<file path="src/rtl/anton_neopixel_pkg.sv">
// Shared types, timing constants and helpers for the multi-channel NeoPixel serialiser.
package anton_neopixel_pkg;

    typedef enum logic [2:0] {
        ST_IDLE   = 3'd0,
        ST_FETCH  = 3'd1,
        ST_LOAD   = 3'd2,
        ST_STREAM = 3'd3,
        ST_SYNC   = 3'd4
    } state_t;

    localparam int unsigned T1H_TICKS           = 5;
    localparam int unsigned T0H_TICKS           = 2;
    localparam int unsigned TICKS_PER_BIT       = 8;
    localparam int unsigned BITS_PER_BYTE       = 8;
    localparam int unsigned TICK_BITS           = 3;
    localparam int unsigned BIT_IDX_BITS        = 3;
    localparam int unsigned RESET_DELAY_DEFAULT = 520;

    // Ceiling log2 usable in parameter expressions.
    function automatic int unsigned clog2(input int unsigned value);
        int unsigned result;
        result = 0;
        for (longint unsigned p = 1; p < longint'(value); p = p << 1) begin
            result++;
        end
        return result;
    endfunction

endpackage

</file>
<file path="src/rtl/anton_neopixel_lane.sv">
// One output lane: byte length latch, shift/prefetch registers and registered pulse encoder.
module anton_neopixel_lane
    import anton_neopixel_pkg::*;
#(
    parameter int unsigned PIXELS_MAX = 8192,
    parameter int unsigned LEN_BITS   = clog2(PIXELS_MAX + 1)
) (
    input  logic                 clk6_4mhz,
    input  logic                 rstn,
    input  logic                 latch,
    input  logic                 mode32,
    input  logic [LEN_BITS-1:0]  chan_len,
    input  logic                 load_shift,
    input  logic                 load_pf,
    input  logic                 shift_bit,
    input  logic                 next_byte,
    input  logic                 emit,
    input  logic [TICK_BITS-1:0] tick,
    input  logic [LEN_BITS-1:0]  byte_idx,
    input  logic [7:0]           mem_byte,
    output logic [LEN_BITS-1:0]  len_next_c,
    output logic                 neo
);

    logic [LEN_BITS+1:0]  prod;
    logic [LEN_BITS-1:0]  len_bytes;
    logic [7:0]           shift;
    logic [7:0]           pf;
    logic [TICK_BITS-1:0] high_ticks;
    logic                 neo_d;

    // Byte count for the next frame: pixels * 3 (shift-add) or * 4, clamped.
    always_comb begin
        prod = mode32 ? {chan_len, 2'b00}
                      : ({2'b00, chan_len} + {1'b0, chan_len, 1'b0});
        len_next_c = (prod > (LEN_BITS+2)'(PIXELS_MAX)) ? LEN_BITS'(PIXELS_MAX)
                                                        : prod[LEN_BITS-1:0];
    end

    // Lanes past their own length stay low while longer lanes keep streaming.
    always_comb begin
        high_ticks = shift[7] ? TICK_BITS'(T1H_TICKS) : TICK_BITS'(T0H_TICKS);
        neo_d      = emit && (byte_idx < len_bytes) && (tick < high_ticks);
    end

    always_ff @(posedge clk6_4mhz or negedge rstn) begin
        if (!rstn) begin
            len_bytes <= '0;
            shift     <= '0;
            pf        <= '0;
            neo       <= 1'b0;
        end else begin
            if (latch) begin
                len_bytes <= len_next_c;
            end
            if (load_shift) begin
                shift <= mem_byte;
            end else if (next_byte) begin
                shift <= pf;
            end else if (shift_bit) begin
                shift <= {shift[6:0], 1'b0};
            end
            if (load_pf) begin
                pf <= mem_byte;
            end
            neo <= neo_d;
        end
    end

endmodule

</file>
<file path="src/rtl/anton_neopixel_multi_stream.sv">
// Lockstep multi-strip NeoPixel serialiser: frame FSM, bit/byte counters and shared memory port.
module anton_neopixel_multi_stream
    import anton_neopixel_pkg::*;
#(
    parameter int unsigned CHANNELS    = 4,
    parameter int unsigned PIXELS_MAX  = 8192,
    parameter int unsigned RESET_DELAY = RESET_DELAY_DEFAULT,
    parameter int unsigned LEN_BITS    = clog2(PIXELS_MAX + 1),
    parameter int unsigned ADDR_BITS   = clog2(PIXELS_MAX * 4)
) (
    input  logic                         clk6_4mhz,
    input  logic                         rstn,
    input  logic                         enable,
    input  logic                         start,
    input  logic                         loop,
    input  logic                         stopReq,
    input  logic                         mode32,
    input  logic [CHANNELS*LEN_BITS-1:0] chanLen,
    output logic                         memRd,
    output logic [ADDR_BITS-1:0]         memAddr,
    input  logic [CHANNELS*8-1:0]        memData,
    output logic [CHANNELS-1:0]          neoData,
    output logic                         neoState,
    output logic                         frameDone
);

    localparam int unsigned SYNC_BITS = clog2(RESET_DELAY);

    state_t                  state, state_d;
    logic [TICK_BITS-1:0]    tick, tick_d;
    logic [BIT_IDX_BITS-1:0] bitc, bitc_d;
    logic [LEN_BITS-1:0]     k, k_d;
    logic [LEN_BITS-1:0]     total, total_d;
    logic [SYNC_BITS-1:0]    sync_cnt, sync_cnt_d;
    logic                    rd_q;
    logic                    mem_rd_d;
    logic [ADDR_BITS-1:0]    mem_addr_d;
    logic                    frame_done_d;
    logic                    neo_state_d;

    logic                    restart_c;
    logic                    latch_c;
    logic                    load_shift_c;
    logic                    load_pf_c;
    logic                    shift_bit_c;
    logic                    next_byte_c;
    logic                    emit_c;
    logic [LEN_BITS-1:0]     total_next_c;
    logic [LEN_BITS-1:0]     len_next [CHANNELS];

    // Frame length is the longest lane.
    always_comb begin
        total_next_c = '0;
        for (int c = 0; c < CHANNELS; c++) begin
            if (len_next[c] > total_next_c) begin
                total_next_c = len_next[c];
            end
        end
    end

    always_comb begin
        state_d      = state;
        tick_d       = tick;
        bitc_d       = bitc;
        k_d          = k;
        total_d      = total;
        sync_cnt_d   = sync_cnt;
        mem_rd_d     = 1'b0;
        mem_addr_d   = memAddr;
        frame_done_d = 1'b0;
        restart_c    = 1'b0;
        latch_c      = 1'b0;
        load_shift_c = 1'b0;
        load_pf_c    = 1'b0;
        shift_bit_c  = 1'b0;
        next_byte_c  = 1'b0;
        emit_c       = 1'b0;

        if (!enable) begin
            state_d = ST_IDLE;
        end else begin
            unique case (state)
                ST_IDLE: begin
                    restart_c = start;
                end
                ST_FETCH: begin
                    state_d = ST_LOAD;
                end
                ST_LOAD: begin
                    load_shift_c = 1'b1;
                    state_d      = ST_STREAM;
                    tick_d       = '0;
                    bitc_d       = '0;
                    if (total > LEN_BITS'(1)) begin
                        mem_rd_d   = 1'b1;
                        mem_addr_d = ADDR_BITS'(1);
                    end
                end
                ST_STREAM: begin
                    emit_c    = 1'b1;
                    load_pf_c = rd_q;
                    tick_d    = tick + TICK_BITS'(1);
                    if (tick == TICK_BITS'(TICKS_PER_BIT - 1)) begin
                        if (bitc == BIT_IDX_BITS'(BITS_PER_BYTE - 1)) begin
                            bitc_d = '0;
                            if (k == total - LEN_BITS'(1)) begin
                                state_d    = ST_SYNC;
                                sync_cnt_d = '0;
                            end else begin
                                // Prefetched byte moves in now; request the one after it.
                                next_byte_c = 1'b1;
                                k_d         = k + LEN_BITS'(1);
                                if (((LEN_BITS+1)'(k) + (LEN_BITS+1)'(2)) < (LEN_BITS+1)'(total)) begin
                                    mem_rd_d   = 1'b1;
                                    mem_addr_d = ADDR_BITS'(k) + ADDR_BITS'(2);
                                end
                            end
                        end else begin
                            shift_bit_c = 1'b1;
                            bitc_d      = bitc + BIT_IDX_BITS'(1);
                        end
                    end
                end
                ST_SYNC: begin
                    if (sync_cnt == SYNC_BITS'(RESET_DELAY - 1)) begin
                        if (loop && !stopReq) begin
                            restart_c = 1'b1;
                        end else begin
                            state_d = ST_IDLE;
                        end
                    end else begin
                        sync_cnt_d = sync_cnt + SYNC_BITS'(1);
                        if (sync_cnt == SYNC_BITS'(RESET_DELAY - 2)) begin
                            frame_done_d = 1'b1;
                        end
                    end
                end
                default: begin
                    state_d = ST_IDLE;
                end
            endcase
        end

        // Frame boundary: latch lengths, then fetch byte 0 or go straight to sync.
        if (restart_c) begin
            latch_c = 1'b1;
            total_d = total_next_c;
            if (total_next_c == '0) begin
                state_d    = ST_SYNC;
                sync_cnt_d = '0;
            end else begin
                state_d    = ST_FETCH;
                mem_rd_d   = 1'b1;
                mem_addr_d = '0;
                k_d        = '0;
            end
        end

        neo_state_d = (state_d != ST_IDLE);
    end

    always_ff @(posedge clk6_4mhz or negedge rstn) begin
        if (!rstn) begin
            state     <= ST_IDLE;
            tick      <= '0;
            bitc      <= '0;
            k         <= '0;
            total     <= '0;
            sync_cnt  <= '0;
            rd_q      <= 1'b0;
            memRd     <= 1'b0;
            memAddr   <= '0;
            frameDone <= 1'b0;
            neoState  <= 1'b0;
        end else begin
            state     <= state_d;
            tick      <= tick_d;
            bitc      <= bitc_d;
            k         <= k_d;
            total     <= total_d;
            sync_cnt  <= sync_cnt_d;
            rd_q      <= memRd;
            memRd     <= mem_rd_d;
            memAddr   <= mem_addr_d;
            frameDone <= frame_done_d;
            neoState  <= neo_state_d;
        end
    end

    for (genvar c = 0; c < CHANNELS; c++) begin : g_lane
        anton_neopixel_lane #(
            .PIXELS_MAX (PIXELS_MAX),
            .LEN_BITS   (LEN_BITS)
        ) u_lane (
            .clk6_4mhz  (clk6_4mhz),
            .rstn       (rstn),
            .latch      (latch_c),
            .mode32     (mode32),
            .chan_len   (chanLen[c*LEN_BITS +: LEN_BITS]),
            .load_shift (load_shift_c),
            .load_pf    (load_pf_c),
            .shift_bit  (shift_bit_c),
            .next_byte  (next_byte_c),
            .emit       (emit_c),
            .tick       (tick),
            .byte_idx   (k),
            .mem_byte   (memData[c*8 +: 8]),
            .len_next_c (len_next[c]),
            .neo        (neoData[c])
        );
    end

endmodule

</file>
<file path="config.mk">
export PLATFORM = ihp-sg13g2
export DESIGN_NAME = anton_neopixel_multi_stream
export DESIGN_NICKNAME = d
export VERILOG_FILES = /design/src/rtl/anton_neopixel_pkg.sv /design/src/rtl/anton_neopixel_lane.sv /design/src/rtl/anton_neopixel_multi_stream.sv
export SDC_FILE = /design/constraint.sdc
export NUM_CORES = 1
export LEC_CHECK = 0
export BUFFER_PORTS_ARGS = -buffer_cell sg13g2_buf_4
export CAP_MARGIN = 20
export CORE_MARGIN = 20
export CORE_UTILIZATION = 40
export CTS_CLUSTER_SIZE = 6
export DETAILED_ROUTE_END_ITERATION = 6
export GPL_ROUTABILITY_DRIVEN = 0
export GPL_TIMING_DRIVEN = 0
export PLACE_DENSITY_LB_ADDON = 0.3
export SYNTH_ARGS = -nofsm -noshare
export SYNTH_HDL_FRONTEND = slang
export SYNTH_SLANG_ARGS = --single-unit
</file>
<file path="constraint.sdc">
create_clock -name clk6_4mhz -period 5.8 [get_ports clk6_4mhz]
set_input_delay 0 -clock clk6_4mhz [delete_from_list [all_inputs] [get_ports clk6_4mhz]]
set_output_delay 0 -clock clk6_4mhz [all_outputs]
set_load 0.02 [all_outputs]
</file>
==> results of run 1 <==
## cells in the mapped netlist (16+ instances only)
library cell and number:
and3_1 16, nor2b_1 52, o21ai_1 279, or4_1 17, a22oi_1 86, nand2_1 267
and4_1 19, buf_2 59, nor3_1 74, xor2_1 20, a21oi_1 206, mux2_1 106
dfrbpq_1 190, inv_1 135, and2_1 102, nor4_1 34, a21o_1 79, xnor2_1 47
buf_8 25, nand2b_1 62, nor2_1 230, nand3_1 115, nand3b_1 20, or2_1 37
buf_4 33, nand4_1 46, buf_1 211, a221oi_1 53
## routing by layer
metal	vias up	share of wire
Metal1	9971	-
Metal2	9444	0.49
Metal3	872	0.45
Metal4	18	0.057
Metal5	-	0.0021
## final cells by class
| type | instances | area, um^2 | share of cell area |
|---|---|---|---|
| multi-input combinational | 2004 | 20000 | 0.521 |
| clock buffer | 49 | 2220 | 0.0578 |
| inverter | 137 | 751 | 0.0195 |
| buffer | 330 | 3230 | 0.0839 |
| sequential | 190 | 9310 | 0.242 |
| timing repair buffer | 286 | 2890 | 0.0752 |
| clock inverter | 2 | 10.9 | 0.000283 |
## where the power goes
part,switching (mW),internal [mW]
registers,0.0857,2.14
logic,0.952,0.765
clock network,0.488,1.22
## what timing repair did
action	4_1_cts	5_1_grt
hold buffers	33	0
setup buffers	0	1
pin swaps	0	1
resized for setup	3	15
endpoints found under the hold margin	63	0
setup endpoints to repair	33	51
## worst max-delay path, delay by kind of cell
family          cells  cell delay, ns
compound gates      8            1.06
buf+inv            26            3.34
mux                 1            0.12
simple gates        8            1.06
## stage by stage
step	worst slack (ns)	cell area, um^2	setup TNS, ns
3_5_place_dp	-0.460	35600	-18.21
5_1_grt	0.0430	38400	0
6_report	0.351	38400	0
4_1_cts	0.0935	38400	0
3_3_place_gp	1.28	34300	0
2_1_floorplan	1.90	33300	0
## cell families (layout without fill, tap and decap cells)
group	Yosys count	after routing	share of synthesized area
simple gates	1118	1118	0.296
compound gates	712	712	0.217
buf+inv	467	804	0.119
flops	190	190	0.280
mux	107	107	0.0584
xor+xnor	67	67	0.0292
## sequential cells by signal, summed over array words and instances, names as in the netlist
name / flops
state: 3
rd_q: 1
g_lane.u_lane.len_bytes: 56
total: 14
g_lane.u_lane.pf: 32
g_lane.u_lane.neo: 4
memRd: 1
frameDone: 1
g_lane.u_lane.shift: 32
sync_cnt: 10
memAddr: 15
bitc: 3
k: 14
neoState: 1
tick: 3
## final timing paths
kind,slack (ns),from,cells past startpoint,to
worst min-delay path,0.09,stopReq,5,state[2]
worst max-delay path,0.35,mode32,43,memAddr[4]
max in group asynchronous,4.85,rstn,5,g_lane[1].u_lane.len_bytes[3]
worst min register to register,0.20,memRd,0,rd_q
worst max register to register,1.36,k[0],31,memAddr[12]
min in group asynchronous,0.12,rstn,2,g_lane[2].u_lane.len_bytes[9]
==> run metrics, run 1 <==
CP Class=in2reg; failing checks=fanout limit; Metal4 WL=4900 um; worst-skew pair later-pin latency=0.29 ns; worst IR drop on VDD=2.81 mV; Finish-stage setup viols=0; pins over their fanout limit=1; Syn. warnings=1; num ports=117; commonest cells after routing, fill and taps aside=buf_1 (384), o21ai_1 (279), nand2_1 (265), nor2_1 (229), a21oi_1 (205); TritonCTS clock tree=done; die area=108000 um^2; DIE WIDTH=329 um; Final Cycle Share=0.940; area growth from synthesis to layout=15.5%; IO buf count=68; crit path time final=5.45 ns; critical path startpoint category=input pin; Root Buffer=buf_16; Final Hold Vio Count=0; unrepaired setup endpoints after global routing=no; worst hold-check path type=in2reg; drt pass-1 iters=5; most used flip-flop cell after synthesis=dfrbpq_1; outcome=finished with violations; CP arrival=5.59 ns; CP Max Fanout=8; total gr overflow=0; # clock sinks=190; Syn Std Cell Area=33300 um^2; most common cell after layout, fill and taps aside=buf_1; net count after synthesis=2756; gr usage total=0.103; Setup crit end kind=register; Max transition margin=0.812; DRC violations left=0; Initial DRC Count=1478; Vias=20300; pin count of the biggest net entering global routing=17; cell count after placement=2913; # Taps=0; GR Util Metal4=0.000988; routed length on Metal2=42500 um; # fillers=4987; Synth area leaders=dfrbpq_1 (28%), o21ai_1 (7.6%), nand2_1 (5.8%); initial antenna violation count=2; vias in the first global route=19700; Largest stage delay, worst path=0.21 ns; WL final=86500 um; WHS=0.0942 ns; clk buf depth=3; Netlist cell types=39; chip height=329 um; ANT cells=0; CORE AREA=81600 um^2; drt via density=6.77; flops & latches, synth=190; NumNets Final=3093; gr busiest metal=Metal2; Crit path top cell by count=buf_1; Rows=75; max_cap viols=0; first-pass GRT wire length=134000 um; skew final=0.0112 ns; Worst EP required=5.94 ns; clk slew on worst S/H paths=0.02 ns; Synth area leader=dfrbpq_1; htree depth=5; Initial Util=0.408; Power per Cell Area=147 nW/um^2; Final HPWL DP=69800 um; Power, Total=5.66 mW; Mapped Cells=2661; Yosys top cell area share=0.280; Metal2 global-route usage=0.253; remaining antenna violation count after routing=0; CP max-delay cell=or4_1; Avg Cell Area, Syn=12.5 um^2; post-route insts no fill=2998; sequential share of the synthesized area=0.280; fraction of layout cells with a size suffix above 1=0.0934; LEAKAGE=2920 nW; Metal3 usage=0.165; Final Util=0.471; WL/cell=28.9 um; Slew Viols, Final=0; Worst-Margin Slew=0.472 ns; Metal3 Routed Length=39000 um; Num CTS Buffers=49; fmax=184 MHz
Power figures use the tool's default switching activity.
==> run 2: changes to the inputs <==
--- a/config.mk
+++ b/config.mk
@@ -8,7 +8,7 @@
 export BUFFER_PORTS_ARGS = -buffer_cell sg13g2_buf_4
 export CAP_MARGIN = 20
 export CORE_MARGIN = 20
-export CORE_UTILIZATION = 40
+export CORE_UTILIZATION = 34
 export CTS_CLUSTER_SIZE = 6
 export DETAILED_ROUTE_END_ITERATION = 6
 export GPL_ROUTABILITY_DRIVEN = 0
==> run metrics, run 2 (same netlist as run 1, synthesis figures left out) <==
Largest stage delay, worst path=0.27 ns; Sw Ratio=0.274; CP Class=in2reg; remaining antenna violation count after routing=0; fraction of layout cells with a size suffix above 1=0.0916; initial antenna violation count=0; vias in the first global route=19700; cell area after placement=35600 um^2; Worst EP required=5.95 ns; max_cap viols=0; pins over their fanout limit=1; Power per Cell Area=148 nW/um^2; routed length on Metal2=43800 um; worst hold-check path type=in2reg; Most flops, register=g_lane.u_lane.len_bytes; chip height=353 um; # fillers=6216; Largest register FFs=56; failing checks=fanout limit; CP Max Fanout=8; unrepaired setup endpoints after global routing=no; Initial DRC Count=1200; final worst slack=0.420 ns; Sw Pwr=1.56 mW; # clock sinks=190; TritonCTS clock tree=done; DRC violations left=0; area growth from synthesis to layout=15.5%; ANT cells=0; worst IR drop on VDD=3.35 mV; worst-skew pair later-pin latency=0.29 ns; Int Power=4.13 mW; htree depth=5; Setup crit end kind=register; crit path time final=5.38 ns; Max transition margin=0.801; biggest regs=g_lane.u_lane.len_bytes (56), g_lane.u_lane.pf (32), g_lane.u_lane.shift (32); Final Cycle Share=0.928; most common cell after layout, fill and taps aside=buf_1; Worst-Margin Slew=0.498 ns; LEAKAGE=3860 nW; Rows=82; WL/cell=29.4 um; drt via density=6.76; FF/Latch Area=9310 um^2; drt pass-1 iters=4; CORE AREA=96900 um^2; total gr overflow=0; dpl ws=-0.404 ns; Clock Power Share=0.303; cell count after placement=2915; Highest Signal Layer=Metal5; Crit path top cell by count=buf_2; DIE WIDTH=353 um; Vias=20300; Flop pwr share=0.391; Final Hold Vio Count=0; Power, Total=5.69 mW; Comb pwr share=0.305; Metal4 WL=4120 um; IO buf count=68; clk slew on worst S/H paths=0.02 ns; Finish-stage setup viols=0; NumNets Final=3096; fmax=186 MHz; WHS=0.105 ns; CP arrival=5.53 ns; first-pass GRT wire length=136000 um; CP max-delay cell=or4_1; clk buf depth=3; Final Instance Area=38500 um^2; Initial Util=0.344; commonest cells after routing, fill and taps aside=buf_1 (389), o21ai_1 (279), nand2_1 (267), nor2_1 (229), a21oi_1 (205); Metal3 Routed Length=40300 um; num ports=117; Slew Viols, Final=0; die area=125000 um^2; # Taps=0; critical path startpoint category=input pin; Final HPWL DP=72000 um; skew final=0.00713 ns; post-route insts no fill=3001; gr usage total=0.0895; pin count of the biggest net entering global routing=17; multi-input logic area=20000 um^2; WL final=88300 um; Num CTS Buffers=49; Root Buffer=buf_16; outcome=finished with violations
## run 2: cell types whose count changed in the layout (fill, tap and decap cells not counted)
cell / before / now
nor3_2: 2 / 1
nand2_2: 5 / 3
buf_2: 71 / 69
buf_1: 384 / 389
nand2_1: 265 / 267
nor3_1: 73 / 74
## run 2: final timing paths
kind | startpoint | endpoint | slack [ns] | cells past startpoint
max in group asynchronous | rstn | g_lane[0].u_lane.shift[6] | 4.73 | 6
worst max-delay path | mode32 | k[11] | 0.42 | 43
worst max register to register | k[2] | memAddr[11] | 1.24 | 32
min in group asynchronous | rstn | g_lane[1].u_lane.len_bytes[4] | 0.33 | 3
worst min register to register | memRd | rd_q | 0.22 | 0
worst min-delay path | chanLen[0] | g_lane[0].u_lane.len_bytes[0] | 0.10 | 4
## run 2: per-layer routing
layer | GRT usage | up-vias
Metal1 | - | 9968
Metal4 | 0.00380 | 2
Metal3 | 0.146 | 741
Metal2 | 0.215 | 9577
Metal5 | 0 | -
## run 2: area by class of cell
cell class / count / area share
multi-input cells: 2004 / 0.521
flip-flops and latches: 190 / 0.242
plain buffers: 330 / 0.0839
repair buffers: 289 / 0.0756
clock buffers: 49 / 0.0578
inverters: 137 / 0.0195
clock inverters: 2 / 0.000283
## run 2: power by group through the flow
| stage | combinational [mW] | clock (mW) | sequential (mW) |
|---|---|---|---|
| after floorplan | 1.26 | 0 | 2.21 |
| after global placement | 1.60 | 0 | 2.24 |
| after detailed placement | 1.69 | 0 | 2.24 |
| after CTS | 1.71 | 1.74 | 2.23 |
| after global routing | 1.90 | 1.79 | 2.25 |
| final | 1.74 | 1.73 | 2.23 |
## run 2: stage by stage
stage | utilization | TNS, ns
after global placement | 0.354 | 0
after floorplan | - | 0
final | 0.397 | 0
after global routing | 0.397 | 0
after CTS | 0.397 | 0
after detailed placement | 0.368 | -12.43
## run 2: worst max-delay path, delay by kind of cell
family,cells,cell delay [ns]
compound gates,10,1.22
buf+inv,26,3.29
mux,1,0.14
simple gates,6,0.87
## run 2: repair_timing
item,in CTS,in global routing
hold endpoints to repair,65,0
pin swaps,1,0
gates resized for setup,1,11
setup buffers,2,0
hold buffers,33,0
endpoints found under the setup margin,22,49
==> run 3: changes to the inputs <==
--- a/config.mk
+++ b/config.mk
@@ -13,6 +13,7 @@
 export DETAILED_ROUTE_END_ITERATION = 6
 export GPL_ROUTABILITY_DRIVEN = 0
 export GPL_TIMING_DRIVEN = 0
+export MAX_ROUTING_LAYER = Metal4
 export PLACE_DENSITY_LB_ADDON = 0.3
 export SYNTH_ARGS = -nofsm -noshare
 export SYNTH_HDL_FRONTEND = slang
==> run metrics, run 3 (same netlist as run 1, synthesis figures left out) <==
outcome=finished with violations; failing checks=fanout limit; fmax=185 MHz; worst-skew pair later-pin latency=0.29 ns; Rows=82; Worst-Margin Slew=0.516 ns; clk slew on worst S/H paths=0.02 ns; Final HPWL DP=72000 um; DRC violations left=0; ANT cells=0; Slew Viols, Final=0; biggest regs=g_lane.u_lane.len_bytes (56), g_lane.u_lane.pf (32), g_lane.u_lane.shift (32); Initial Util=0.344; LEAKAGE=3860 nW; WL/cell=29.4 um; Setup crit end kind=register; Vias=20200; Power per Cell Area=148 nW/um^2; IO buf count=68; # Taps=0; remaining antenna violation count after routing=0; commonest cells after routing, fill and taps aside=buf_1 (389), o21ai_1 (279), nand2_1 (267), nor2_1 (230), a21oi_1 (205); num ports=117; CP Class=in2reg; crit path time final=5.40 ns; most common cell after layout, fill and taps aside=buf_1; Max transition margin=0.794; pins over their fanout limit=1; worst hold-check path type=in2reg; Num CTS Buffers=49; Finish-stage setup viols=0; first-pass GRT wire length=136000 um; dpl ws=-0.404 ns; Largest register FFs=56; Critical Path Source=mode32; drt pass-1 iters=5; drt via density=6.74; skew final=0.00747 ns; cell count after placement=2915; area growth from synthesis to layout=15.5%; CP arrival=5.55 ns; Most flops, register=g_lane.u_lane.len_bytes; Initial DRC Count=1259; critical path startpoint category=input pin; max_cap viols=0; fraction of layout cells with a size suffix above 1=0.0913; Final Cycle Share=0.931; WHS=0.0961 ns; CP max-delay cell=or4_1; htree depth=5; Final Hold Vio Count=0; chip height=353 um; gr usage total=0.124; Power, Total=5.69 mW; total gr overflow=0; NumNets Final=3096; DIE WIDTH=353 um; WL final=88300 um; CP Max Fanout=8; hold path startpoint=chanLen[0]; Worst EP required=5.95 ns; pin count of the biggest net entering global routing=17; initial antenna violation count=0; die area=125000 um^2; CORE AREA=96900 um^2; setup_tns=0 ns; final worst slack=0.400 ns; vias in the first global route=19800; TritonCTS clock tree=done; unrepaired setup endpoints after global routing=no; worst IR drop on VDD=3.37 mV; reg2reg start=k[2]; post-route insts no fill=3001; Largest stage delay, worst path=0.27 ns; # clock sinks=190; Root Buffer=buf_16; clk buf depth=3
run 3: critical path: cells and delay by family:
kind | cells | cell delay, ns
AO/OA/AOI/OAI | 5 | 0.61
XOR/XNOR | 1 | 0.15
buffers and inverters | 21 | 2.69
multiplexers | 2 | 0.39
AND/OR/NAND/NOR | 11 | 1.68
run 3: cell type report:
| class | instances | area, um^2 |
|---|---|---|
| fillers | 6214 | 58400 |
| multi-input cells | 2004 | 20000 |
| flip-flops and latches | 190 | 9310 |
| plain buffers | 330 | 3230 |
| repair buffers | 289 | 2910 |
| clock buffers | 49 | 2220 |
| inverters | 137 | 751 |
| clock inverters | 2 | 10.9 |
run 3: what timing repair did:
item / 4_1_cts / 5_1_grt
resized for setup: 1 / 10
hold buffers: 33 / 0
pin swaps: 1 / 0
endpoints found under the setup margin: 22 / 49
hold endpoints to repair: 65 / 0
setup buffers: 2 / 0
run 3: worst paths after layout:
path,end,slack (ns),cells past startpoint
hold reg to reg,rd_q,0.22,0
setup reg to reg,memAddr[11],1.24,32
min in group asynchronous,sync_cnt[9],0.32,3
hold / removal,g_lane[0].u_lane.len_bytes[0],0.1,4
setup / recovery,k[11],0.40,40
max in group asynchronous,g_lane[0].u_lane.shift[6],4.74,6
run 3: layer usage:
metal   vias up  routed length, um  global-route usage
Metal2     9540              43500               0.217
Metal5        -                  0                   -
Metal4        0               4260             0.00242
Metal1     9970                  -                   -
Metal3      725              40500               0.146
run 3: through the flow:
step / utilization / area, um^2
after CTS: 0.397 / 38400
after global routing: 0.397 / 38400
final: 0.397 / 38400
after detailed placement: 0.368 / 35600
after floorplan: - / 33300
after global placement: 0.354 / 34300
run 3: where the power goes:
| group | internal (mW) | switching [mW] | total (mW) |
|---|---|---|---|
| combinational | 0.765 | 0.974 | 1.74 |
| clock | 1.22 | 0.497 | 1.73 |
| sequential | 2.14 | 0.0888 | 2.23 |
